<file path="src/rtl/handshake_tx_if.sv">
// Valid/ready source port plus req/ack handshake pins for handshake_tx.
// The err pin exists only when HANDSHAKE_TIMEOUT_EN is defined.
interface handshake_tx_if #(
   parameter int DATA_WIDTH = 8
);
   logic [DATA_WIDTH-1:0] in_data;
   logic                  in_valid;
   logic                  in_ready;
   logic                  req_out;
   logic [DATA_WIDTH-1:0] data_out;
   logic                  ack_in;
   logic                  busy;
   logic                  done;
`ifdef HANDSHAKE_TIMEOUT_EN
   logic                  err;

   modport master (
      input  in_data, in_valid, ack_in,
      output in_ready, req_out, data_out, busy, done, err
   );
   modport slave (
      output in_data, in_valid, ack_in,
      input  in_ready, req_out, data_out, busy, done, err
   );
`else
   modport master (
      input  in_data, in_valid, ack_in,
      output in_ready, req_out, data_out, busy, done
   );
   modport slave (
      output in_data, in_valid, ack_in,
      input  in_ready, req_out, data_out, busy, done
   );
`endif
endinterface

</file>
<file path="src/rtl/handshake_tx.sv">
// Source side of a 4-phase req/ack crossing: one word per handshake, ack synchronized locally.
// Optional per-phase timeout with err pulse is compiled in by defining HANDSHAKE_TIMEOUT_EN.
module handshake_tx #(
   parameter int DATA_WIDTH     = 8,
   parameter int SYNC_STAGES    = 2,
   parameter int TIMEOUT_CYCLES = 1023
) (
   input  logic          clk,
   input  logic          rst,
   handshake_tx_if.master hs
);
   typedef enum logic [1:0] {
      S_IDLE        = 2'd0,
      S_REQ_HI      = 2'd1,
      S_ACK_WAIT_LO = 2'd2
   } state_t;

   state_t                  r_state;
   state_t                  w_nxt_state;
   logic [SYNC_STAGES-1:0]  r_sync;
   logic                    w_ack_s;
   logic                    w_ack_s_nxt;
   logic [DATA_WIDTH-1:0]   r_data;
   logic                    r_req;
   logic                    r_busy;
   logic                    r_done;
   logic                    r_rdy;
   logic                    w_req;
   logic                    w_busy;
   logic                    w_done;
   logic                    w_load;
   logic                    w_rdy;

   assign w_ack_s     = r_sync[SYNC_STAGES-1];
   // in_ready is registered, so it is decoded from the values state and ack_s take next cycle
   assign w_ack_s_nxt = r_sync[SYNC_STAGES-2];

`ifdef HANDSHAKE_TIMEOUT_EN
   localparam int              CW       = $clog2(TIMEOUT_CYCLES + 1);
   localparam logic [CW-1:0]   TMO_LAST = CW'(TIMEOUT_CYCLES - 1);

   logic [CW-1:0] r_cnt;
   logic          r_err;
   logic          r_tmo;
   logic          w_err;
   logic          w_tmo;
   logic          w_tmo_hit;

   assign w_tmo_hit = (r_cnt == TMO_LAST);
`else
   localparam int unused_timeout_cycles = TIMEOUT_CYCLES;
`endif

   always_comb begin
      w_nxt_state = r_state;
      w_req       = r_req;
      w_busy      = r_busy;
      w_done      = 1'b0;
      w_load      = 1'b0;
`ifdef HANDSHAKE_TIMEOUT_EN
      w_err       = 1'b0;
      w_tmo       = r_tmo;
`endif
      case (r_state)
         S_IDLE: begin
            if (hs.in_valid && r_rdy) begin
               w_load      = 1'b1;
               w_req       = 1'b1;
               w_busy      = 1'b1;
               w_nxt_state = S_REQ_HI;
`ifdef HANDSHAKE_TIMEOUT_EN
               w_tmo       = 1'b0;
`endif
            end
         end
         S_REQ_HI: begin
            if (w_ack_s) begin
               w_req       = 1'b0;
               w_nxt_state = S_ACK_WAIT_LO;
            end
`ifdef HANDSHAKE_TIMEOUT_EN
            else if (w_tmo_hit) begin
               // abandoned request: still wait for ack low, but suppress done
               w_req       = 1'b0;
               w_err       = 1'b1;
               w_tmo       = 1'b1;
               w_nxt_state = S_ACK_WAIT_LO;
            end
`endif
         end
         S_ACK_WAIT_LO: begin
            if (!w_ack_s) begin
               w_busy      = 1'b0;
               w_nxt_state = S_IDLE;
`ifdef HANDSHAKE_TIMEOUT_EN
               w_done      = !r_tmo;
`else
               w_done      = 1'b1;
`endif
            end
`ifdef HANDSHAKE_TIMEOUT_EN
            else if (w_tmo_hit) begin
               w_err       = 1'b1;
               w_busy      = 1'b0;
               w_nxt_state = S_IDLE;
            end
`endif
         end
         default: begin
            w_req       = 1'b0;
            w_busy      = 1'b0;
            w_nxt_state = S_IDLE;
         end
      endcase
      w_rdy = (w_nxt_state == S_IDLE) && !w_ack_s_nxt;
   end

   always_ff @(posedge clk) begin
      if (rst) begin
         r_state <= S_IDLE;
         r_sync  <= '0;
         r_data  <= '0;
         r_req   <= 1'b0;
         r_busy  <= 1'b0;
         r_done  <= 1'b0;
         r_rdy   <= 1'b0;
      end else begin
         r_state <= w_nxt_state;
         r_sync  <= {r_sync[SYNC_STAGES-2:0], hs.ack_in};
         r_req   <= w_req;
         r_busy  <= w_busy;
         r_done  <= w_done;
         r_rdy   <= w_rdy;
         if (w_load) r_data <= hs.in_data;
      end
   end

`ifdef HANDSHAKE_TIMEOUT_EN
   always_ff @(posedge clk) begin
      if (rst) begin
         r_cnt <= '0;
         r_err <= 1'b0;
         r_tmo <= 1'b0;
      end else begin
         r_err <= w_err;
         r_tmo <= w_tmo;
         if (w_nxt_state != r_state)
            r_cnt <= '0;
         else if (r_state != S_IDLE)
            r_cnt <= r_cnt + CW'(1);
      end
   end

   assign hs.err = r_err;
`endif

   assign hs.in_ready = r_rdy;
   assign hs.req_out  = r_req;
   assign hs.data_out = r_data;
   assign hs.busy     = r_busy;
   assign hs.done     = r_done;
endmodule

</file>
<file path="src/flat_wrapper.sv">
// flat-port wrapper written by rule: the top's interface ports become plain ports
module handshake_tx_flat 
#(
   parameter int DATA_WIDTH     = 8,
   parameter int SYNC_STAGES    = 2,
   parameter int TIMEOUT_CYCLES = 1023
)
  (clk, rst, hs_in_data, hs_in_valid, hs_ack_in, hs_in_ready, hs_req_out, hs_data_out, hs_busy, hs_done);
  handshake_tx_if #(.DATA_WIDTH(DATA_WIDTH)) hs_i ();
  input  logic clk;
  input  logic rst;
  input wire logic [$bits(hs_i.in_data)-1:0] hs_in_data;
  input wire logic [$bits(hs_i.in_valid)-1:0] hs_in_valid;
  input wire logic [$bits(hs_i.ack_in)-1:0] hs_ack_in;
  output wire logic [$bits(hs_i.in_ready)-1:0] hs_in_ready;
  output wire logic [$bits(hs_i.req_out)-1:0] hs_req_out;
  output wire logic [$bits(hs_i.data_out)-1:0] hs_data_out;
  output wire logic [$bits(hs_i.busy)-1:0] hs_busy;
  output wire logic [$bits(hs_i.done)-1:0] hs_done;
  assign hs_i.in_data = hs_in_data;
  assign hs_i.in_valid = hs_in_valid;
  assign hs_i.ack_in = hs_ack_in;
  assign hs_in_ready = hs_i.in_ready;
  assign hs_req_out = hs_i.req_out;
  assign hs_data_out = hs_i.data_out;
  assign hs_busy = hs_i.busy;
  assign hs_done = hs_i.done;
  handshake_tx #(.DATA_WIDTH(DATA_WIDTH), .SYNC_STAGES(SYNC_STAGES), .TIMEOUT_CYCLES(TIMEOUT_CYCLES)) u_core (.clk(clk), .rst(rst), .hs(hs_i));
endmodule
</file>
<file path="config.mk">
export PLATFORM = asap7
export DESIGN_NAME = handshake_tx_flat
export DESIGN_NICKNAME = d
export VERILOG_FILES = /design/src/rtl/handshake_tx_if.sv /design/src/rtl/handshake_tx.sv /design/src/flat_wrapper.sv
export SDC_FILE = /design/constraint.sdc
export NUM_CORES = 1
export LEC_CHECK = 0
export BUFFER_PORTS_ARGS = -buffer_cell BUFx2_ASAP7_75t_R
export CAP_MARGIN = 20
export CORE_MARGIN = 1.2
export CORE_UTILIZATION = 45
export CORNER = TC
export DETAILED_ROUTE_END_ITERATION = 7
export PLACE_DENSITY = 0.72
export SYNTH_ARGS = -nofsm -noshare
export SYNTH_HDL_FRONTEND = slang
export SYNTH_SLANG_ARGS = --single-unit
</file>
<file path="constraint.sdc">
# times in ps, capacitances in fF
create_clock -name clk -period 300 [get_ports clk]
set_clock_uncertainty 5 [all_clocks]
set_input_delay 15 -clock clk [delete_from_list [all_inputs] [get_ports clk]]
set_output_delay 15 -clock clk [all_outputs]
set_load 5 [all_outputs]
</file>
==> results of run 1 <==
path summary, 6_finish.rpt:
kind | startpoint | slack [ps] | end
max | u_core.r_state[1]$_SDFF_PP0_ | 93 | u_core.hs.data_out[6]$_SDFFE_PP0P_
min reg2reg | u_core.r_sync[0]$_SDFF_PP0_ | 51 | u_core.r_sync[1]$_SDFF_PP0_
min | rst | 13 | u_core.hs.req_out$_SDFFE_PP0P_
max reg2reg | u_core.r_state[1]$_SDFF_PP0_ | 93 | u_core.hs.data_out[6]$_SDFFE_PP0P_
kinds of logic (layout without fill, tap and decap cells):
| group | count (synthesis) | count (layout) |
|---|---|---|
| and+or+nand+nor | 18 | 18 |
| xor gates and xnor gates | 1 | 1 |
| DFF | 16 | 16 |
| AOI/OAI and AO/OA | 14 | 14 |
| buffers and inverters | 31 | 58 |
stage by stage:
step	setup WS, ps	util
global route	80.9	0.617
finish	93.4	0.617
global placement	94.8	0.591
floorplan	105	-
CTS	91.6	0.617
detailed placement	92.3	0.591
state kept, by name, indices dropped and copies added (netlist names):
register and count:
u_core.hs.data_out 8, u_core.r_state 2, u_core.r_sync 2, u_core.hs.busy 1, u_core.hs.done 1, u_core.hs.in_ready 1, u_core.hs.req_out 1
cell type report:
type	instances	area (sq um)	area share
Multi-Input combinational cell	33	4.08	0.307
Clock buffer	4	0.335	0.0252
Timing Repair Buffer	28	2.07	0.156
Inverter	26	1.15	0.0866
Sequential cell	16	4.67	0.351
Tap cell	34	0.991	0.0746
power breakdown:
part	total (mW)	leakage (nW)	internal [mW]	switching, mW
Combinational	0.0266	6.47	0.0107	0.0160
Sequential	0.0708	3.57	0.0683	0.00249
Clock	0.0367	0.341	0.0164	0.0203
timing repair:
| item | 4_1_cts | 5_1_grt |
|---|---|---|
| hold buffers | 3 | 0 |
| endpoints found under the hold margin | 4 | 0 |
| setup endpoints to repair | 0 | 0 |
critical path, cell delays in order, from the launching register on:
cell      delay [ps]
DFFHQNx1          59
INVx1             21
OR4x1             82
AOI211x1          24
cells in the final DEF, fill, tap and decap left out:
cell type,instances
BUFx2,29
INVx1,25
DFFHQNx1,16
AND5x1,8
AOI211x1,8
OR3x1,3
AOI21x1,2
BUFx3,2
INVx2,1
OR4x1,1
AO21x1,1
NAND2x1,1
OA21x2,1
OR2x2,1
OAI22x1,1
OA211x2,1
AND3x1,1
AND4x1,1
AND2x2,1
NOR2x1,1
XNOR2x2,1
BUFx4f,1
routing by layer:
layer | vias up | global-route usage | wire length (microns)
M1 | 318 | - | -
M5 | 0 | 0.0219 | 8
M3 | 46 | 0.0808 | 77
M2 | 346 | 0.114 | 79
M7 | - | 0 | 0
M4 | 13 | 0.0221 | 16
M6 | 0 | 0 | 0
cells in the mapped netlist:
library cell	number	area, sq um
INVx1	25	1.09
DFFHQNx1	16	4.67
AND5x1	8	0.933
AOI211x1	8	1.40
BUFx2	4	0.292
OR3x1	3	0.262
AOI21x1	2	0.233
AND2x2	1	0.0875
AND3x1	1	0.0875
AND4x1	1	0.102
AO21x1	1	0.0875
BUFx6f	1	0.146
INVx2	1	0.0583
NAND2x1	1	0.0875
NOR2x1	1	0.0875
OA211x2	1	0.117
OA21x2	1	0.102
OAI22x1	1	0.146
OR2x2	1	0.0875
OR4x1	1	0.102
XNOR2x2	1	0.160
==> impl_metrics.py, run 1 <==
metrics = {
    "status": {
        "status": "complete, no violations",
    },
    "clock_network": {
        "postCtsResizedCells": 0,
        "clkTransAtPathRegs_ps": 29,
        "numCtsBuffers": 3,
        "cts_tree": "built",
        "postCtsSetupBuffers": 0,
        "cts_buffer_depth": 2,
        "clk_latency_ps": 44,
        "htreeDepth": 1,
        "clock-sinks": 16,
        "cts-root-buf": "BUFx2",
    },
    "yosys": {
        "synth_fa_ha_area_frac": 0,
        "syn_area_per_cell_sq_um": 0.129,
        "syn_area_sq_um": 10.3,
        "synthesis.nets": 92,
        "synth_comb_area_leader": "compound AO/OA/AOI/OAI gates",
        "yosys_warnings": 1,
        "synthCells": 80,
        "yosysUniqueCellTypes": 21,
        "synth_compound_area_frac": 0.202,
        "ys_seq_elements": 16,
        "synthSimpleGateAreaFrac": 0.178,
        "yosysSeqAreaShare": 0.451,
        "synth_xor_area_frac": 0.0155,
    },
    "placed_design": {
        "dpl.cell_count": 134,
        "portBuffers": 23,
        "gp_congestion": 0.457,
        "hpwl_microns": 137,
        "place_area_sq_um": 12.7,
    },
    "timing": {
        "rsz0062_at_grt": "false",
        "holdWs_ps": 13.2,
        "max_freq_ghz": 4.84,
        "post-route-min-period_ps": 207,
        "hold_viol": 0,
        "setup_viol": 0,
        "worst_pin_slew_ps": 119,
        "setup_tns_ps": 0,
        "slew_violations": 0,
        "max_slew_margin": 0.628,
        "timing.final.crit_share": 0.689,
    },
    "worst_hold_path": {
        "hold_class": "input port to flip-flop",
        "hold_path_depth": 3,
    },
    "worst_setup_path": {
        "cp_max_fo": 12,
        "worstSetupEndpointType": "flip-flop",
        "path_class": "flip-flop to flip-flop",
        "cp.arrival_ps": 231,
        "cp-start-kind": "flip-flop",
        "cp.required_ps": 325,
        "reg2reg_depth": 3,
    },
    "power": {
        "total_power_mw": 0.134,
        "ir_worst_vdd_mv": 3.61,
        "powerDensity_mw_per_mm2": 10100,
        "p_leak_nw": 10.4,
    },
    "routing": {
        "drt_iter0_markers": 18,
        "vias": 723,
        "drt_first_pass_iters": 4,
        "drt-total-wl_microns": 182,
        "via_per_inst": 5.13,
        "ant_nets": 0,
        "drc": 0,
        "avgRoutedWirePerCell_microns": 1.29,
    },
    "layout": {
        "fin_cells": 141,
        "stdcell_area_sq_um": 13.3,
        "layout-drive-gt1-share": 0.355,
        "area_growth_pct": 28.6,
        "final_nets": 120,
        "fillers": 120,
        "antennaDiodeCount": 0,
    },
    "die": {
        "num_io_pins": 24,
        "dieWidth_microns": 7.19,
        "fp.dieH_microns": 7.19,
        "num_rows": 17,
        "initial_core_util": 0.479,
        "core_sq_um": 21.6,
        "dieArea_sq_um": 51.7,
    },
    "job": {
        "max-cap-violations": 0,
    },
    "global_route": {
        "overflow": 0,
        "grt_use_total": 0.0484,
        "grt_max_degree": 16,
        "grt_pass1_vias": 750,
        "grt_pass1_wl_microns": 309,
    },
}
No activity file was read; power rests on OpenSTA's default activity.
==> inputs of run 2 (changes only) <==
--- a/config.mk
+++ b/config.mk
@@ -11,7 +11,7 @@
 export CORE_UTILIZATION = 45
 export CORNER = TC
 export DETAILED_ROUTE_END_ITERATION = 7
-export PLACE_DENSITY = 0.72
+export PLACE_DENSITY = 0.74
 export SYNTH_ARGS = -nofsm -noshare
 export SYNTH_HDL_FRONTEND = slang
 export SYNTH_SLANG_ARGS = --single-unit
==> constraint.sdc (replaced) <==
# times in ps, capacitances in fF
create_clock -name clk -period 190 [get_ports clk]
set_clock_uncertainty 5 [all_clocks]
set_input_delay 9.5 -clock clk [delete_from_list [all_inputs] [get_ports clk]]
set_output_delay 9.5 -clock clk [all_outputs]
set_load 5 [all_outputs]
==> run 2 against run 1 <==
Against the previous run:
- clock power rose by 26%
- combinational power is 71% higher
- register-to-register slack worse by 89 ps
- largest power group unchanged
- highest routed layer unchanged
==> impl_metrics.py, run 2 (same netlist as run 1, synthesis figures left out) <==
metrics = {
    "clock_network": {
        "clock-sinks": 16,
        "cts_tree": "built",
        "clkTransAtPathRegs_ps": 27,
        "cts_buffer_depth": 2,
        "htreeDepth": 1,
        "numCtsBuffers": 3,
        "cts-root-buf": "BUFx2",
        "clk_latency_ps": 43,
    },
    "global_route": {
        "overflow": 0,
        "grt_use_total": 0.0509,
        "grtUsagem4": 0.0197,
        "grt_pass1_vias": 813,
        "grtUsagem3": 0.0934,
        "grt_pass1_wl_microns": 331,
        "grt_busiest_layer": "M2",
        "grt_use_m2": 0.106,
        "grt_max_degree": 14,
    },
    "routing": {
        "m4RoutedLength_microns": 13,
        "drt-total-wl_microns": 198,
        "ant_nets": 0,
        "drc": 0,
        "drt_iter0_markers": 13,
        "vias": 777,
        "wl_m3_microns": 93,
        "avgRoutedWirePerCell_microns": 1.36,
        "drt_first_pass_iters": 3,
        "via_per_inst": 5.32,
        "wl_m2_microns": 78,
    },
    "timing": {
        "rsz0062_at_grt": "true",
        "slew_violations": 0,
        "max_freq_ghz": 5.40,
        "timing.final.crit_share": 0.976,
        "holdWs_ps": 11.0,
        "setup_slack_ps": 4.65,
        "worst_pin_slew_ps": 48.9,
        "post-route-min-period_ps": 185,
        "max_slew_margin": 0.847,
        "setup_tns_ps": 0,
        "hold_viol": 0,
        "setup_viol": 0,
    },
    "die": {
        "fp.dieH_microns": 7.19,
        "dieWidth_microns": 7.19,
        "initial_core_util": 0.479,
        "num_io_pins": 24,
        "core_sq_um": 21.6,
        "dieArea_sq_um": 51.7,
        "num_rows": 17,
    },
    "worst_setup_path": {
        "reg2reg_depth": 4,
        "worstSetupEndpointType": "flip-flop",
        "cp_max_fo": 7,
        "crit_start": "u_core.r_state[0]$_SDFF_PP0_",
        "r2r-start": "u_core.r_state[0]$_SDFF_PP0_",
        "cp-start-kind": "flip-flop",
        "cp.required_ps": 215,
        "path_class": "flip-flop to flip-flop",
        "cp.arrival_ps": 210,
    },
    "power": {
        "powerDensity_mw_per_mm2": 14800,
        "ir_worst_vdd_mv": 5.56,
        "p_leak_nw": 11.4,
    },
    "worst_hold_path": {
        "worstHoldStart": "hs_in_data[6]",
        "hold_class": "input port to flip-flop",
        "hold_path_depth": 4,
    },
    "placed_design": {
        "hpwl_microns": 146,
        "place_ws_ps": 4.37,
        "portBuffers": 23,
        "gp_congestion": 0.452,
        "dpl.cell_count": 138,
    },
    "job": {
        "max-cap-violations": 0,
    },
    "layout": {
        "antennaDiodeCount": 0,
        "layout-drive-gt1-share": 0.393,
        "fillers": 120,
        "fin_cells": 146,
        "largest_reg_flops": 8,
        "final_nets": 126,
        "final_common_cell": "BUFx2",
        "final_util": 0.640,
        "layout_common_cells": "31 x BUFx2, 24 x INVx1, 16 x DFFHQNx1, 8 x AND5x1, 8 x AOI211x1",
        "area_growth_pct": 33.6,
    },
    "status": {
        "status": "complete, no violations",
    },
}
run 2: cell types whose count changed in the layout (fill, tap and decap cells not counted), sizes merged:
cell	before	now
BUF	32	37
run 2: area by class of cell:
class / count / area (sq um) / share of cell area
Clock buffer: 3 / 0.219 / 0.0158
Timing Repair Buffer: 34 / 2.68 / 0.194
Tap cell: 34 / 0.991 / 0.0718
Multi-Input combinational cell: 33 / 4.08 / 0.296
Sequential cell: 16 / 4.67 / 0.338
Inverter: 26 / 1.17 / 0.0845
run 2: per-layer routing:
| layer | vias to the layer above | part of all wire |
|---|---|---|
| M1 | 329 | - |
| M2 | 388 | 0.39 |
| M3 | 42 | 0.47 |
| M4 | 18 | 0.066 |
| M5 | 0 | 0.061 |
| M6 | 0 | 0 |
| M7 | - | 0 |
run 2: final timing paths:
path,to,slack (ps)
hold / removal,u_core.hs.data_out[6]$_SDFFE_PP0P_,11
setup reg to reg,u_core.hs.data_out[4]$_SDFFE_PP0P_,5
hold reg to reg,u_core.r_sync[1]$_SDFF_PP0_,49
setup / recovery,u_core.hs.data_out[4]$_SDFFE_PP0P_,5
run 2: power breakdown:
group	switching (mW)	internal [mW]	leakage [nW]
combinational	0.0262	0.0193	7.63
sequential	0.00425	0.108	3.57
clock	0.0297	0.0165	0.205
run 2: metrics by stage:
stage / power, mW / area (sq um)
finish: 0.204 / 13.8
CTS: 0.204 / 13.8
detailed placement: 0.160 / 13.2
floorplan: 0.146 / 10.3
global placement: 0.159 / 13.2
global route: 0.211 / 13.8
run 2: timing repair:
| action | CTS | global route |
|---|---|---|
| gates resized for setup | 0 | 1 |
| setup endpoints to repair | 0 | 4 |
| hold endpoints to repair | 8 | 0 |
| hold buffers | 5 | 0 |
| setup buffers | 0 | 0 |
run 2: worst max-delay path, cell delays in order (launching register included):
cell	delay (ps)
DFFHQNx1	62
INVx1	17
OR4x1	41
BUFx3	30
AOI211x1	17
==> inputs of run 3 (changes only) <==
--- a/config.mk
+++ b/config.mk
@@ -12,6 +12,7 @@
 export CORNER = TC
 export DETAILED_ROUTE_END_ITERATION = 7
 export PLACE_DENSITY = 0.74
+export REMOVE_ABC_BUFFERS = 1
 export SYNTH_ARGS = -nofsm -noshare
 export SYNTH_HDL_FRONTEND = slang
 export SYNTH_SLANG_ARGS = --single-unit
==> run 3 against run 2 <==
Against the previous run:
- clock-buffer cell count did not move
- critical path depth unchanged
- via count decreased by 3.1%
- total power down 1.1%
- sequential cell count did not move
- global-route usage fell by 0.30 points
==> impl_metrics.py, run 3 (same netlist as run 1, synthesis figures left out) <==
metrics = {
    "clock_network": {
        "clkTransAtPathRegs_ps": 26,
        "clock-sinks": 16,
        "postCtsSetupBuffers": 0,
        "clk_latency_ps": 42,
        "cts-root-buf": "BUFx2",
        "cts_buffer_depth": 2,
        "numCtsBuffers": 3,
        "cts_tree": "built",
        "htreeDepth": 1,
    },
    "timing": {
        "rsz0062_at_grt": "false",
        "holdWs_ps": 4.59,
        "max_freq_ghz": 5.47,
        "timing.final.crit_share": 0.963,
        "setup_slack_ps": 7.06,
        "max_slew_margin": 0.824,
        "setup_viol": 0,
        "hold_viol": 0,
        "slew_violations": 0,
        "worst_pin_slew_ps": 56.4,
        "post-route-min-period_ps": 183,
    },
    "worst_setup_path": {
        "cp-start-kind": "flip-flop",
        "worstSetupEndpointType": "flip-flop",
        "cp.buffers_inverters": 2,
        "path_class": "flip-flop to flip-flop",
        "crit_path_cell_trace": "BUFx6f -> XNOR2x2 -> OR3x1 -> INVx1",
        "cp.arrival_ps": 209,
        "cp_slowest_cell": "DFFHQNx1",
        "cp.required_ps": 216,
        "cp_max_fo": 13,
        "cp_top_family": "flip-flops",
        "cp_slowest_stage_delay_ps": 65,
    },
    "global_route": {
        "grt_pass1_vias": 744,
        "grt_use_total": 0.0479,
        "overflow": 0,
        "grt_pass1_wl_microns": 320,
        "grt_max_degree": 14,
    },
    "placed_design": {
        "gp_congestion": 0.451,
        "hpwl_microns": 143,
        "place_ws_ps": 6.00,
        "portBuffers": 23,
    },
    "die": {
        "fp.dieH_microns": 7.19,
        "dieWidth_microns": 7.19,
        "num_io_pins": 24,
        "core_sq_um": 21.6,
        "initial_core_util": 0.479,
        "dieArea_sq_um": 51.7,
        "num_rows": 17,
    },
    "power": {
        "swShare": 0.288,
        "clockPowerShare": 0.220,
        "power.share.sequential": 0.556,
        "pwr-share-comb": 0.223,
        "p_leak_nw": 11.5,
        "ir_worst_vdd_mv": 5.38,
        "p_int_mw": 0.144,
        "p_sw_mw": 0.0580,
        "powerDensity_mw_per_mm2": 14700,
    },
    "worst_hold_path": {
        "hold_class": "input port to flip-flop",
    },
    "routing": {
        "drt_iter0_markers": 8,
        "ant_nets": 0,
        "via_per_inst": 5.23,
        "drt-total-wl_microns": 186,
        "drc": 0,
        "drt_first_pass_iters": 2,
        "vias": 753,
        "avgRoutedWirePerCell_microns": 1.29,
    },
    "layout": {
        "final_nets": 124,
        "antennaDiodeCount": 0,
        "area_growth_pct": 32.9,
        "layout-drive-gt1-share": 0.391,
        "layout_common_cells": "29 x BUFx2, 23 x INVx1, 16 x DFFHQNx1, 8 x AND5x1, 8 x AOI211x1",
        "largest_reg_flops": 8,
        "final_common_cell": "BUFx2",
    },
    "job": {
        "max-cap-violations": 0,
    },
    "status": {
        "status": "complete, no violations",
    },
}
==> run 3: cell types whose count changed in the layout (fill, tap and decap cells not counted) <==
cell	before	now
BUFx2	31	29
BUFx3	4	3
BUFx6f	2	3
INVx1	24	23
INVx2	2	3
==> run 3: per-layer routing <==
layer,track usage,wire length (microns),part of all wire,vias up
M2,0.114,80,0.43,379
M7,0,0,0,-
M4,0.0164,16,0.086,13
M5,0.0244,9,0.048,0
M1,-,-,-,325
M6,0,0,0,0
M3,0.0808,79,0.42,36
==> run 3: path summary, 6_finish.rpt <==
check / startpoint / to / slack, ps / cells after the start
max: u_core.r_state[0]$_SDFF_PP0_ / u_core.r_state[1]$_SDFF_PP0_ / 7 / 4
min: rst / u_core.hs.req_out$_SDFFE_PP0P_ / 5 / 3
max reg2reg: u_core.r_state[0]$_SDFF_PP0_ / u_core.r_state[1]$_SDFF_PP0_ / 7 / 4
min reg2reg: u_core.r_sync[0]$_SDFF_PP0_ / u_core.r_sync[1]$_SDFF_PP0_ / 49 / 1
==> run 3: what timing repair did <==
item,4_1_cts,5_1_grt
resized for setup,0,2
endpoints found under the setup margin,0,3
hold endpoints to repair,8,0
hold buffers,3,0
==> run 3: through the flow <==
stage	area [sq um]	util	cells	TNS (ps)	power (mW)
floorplan	9.90	-	75	-503	0.142
global placement	13.3	0.615	138	0	0.160
detailed placement	13.3	0.615	138	0	0.160
CTS	13.7	0.636	144	0	0.202
global route	13.7	0.637	144	0	0.208
finish	13.7	0.637	144	0	0.201
==> run 3: worst min-delay path: stages <==
cell and delay (ps):
BUFx2 13, BUFx2 30, AOI21x1 13
==> run 3: area by class of cell <==
type	instances	area, sq um
tap	34	0.991
sequential	16	4.67
multi-input combinational	33	4.08
inverter	26	1.18
clock buffer	3	0.219
timing repair buffer	32	2.60
fill	118	7.83
==> run 3: power groups by stage <==
stage               registers (mW)  logic [mW]  clock network, mW
floorplan                    0.117      0.0255                  0
global placement             0.116      0.0438                  0
detailed placement           0.116      0.0440                  0
CTS                          0.112      0.0452             0.0454
global route                 0.112      0.0476             0.0477
finish                       0.112      0.0450             0.0444
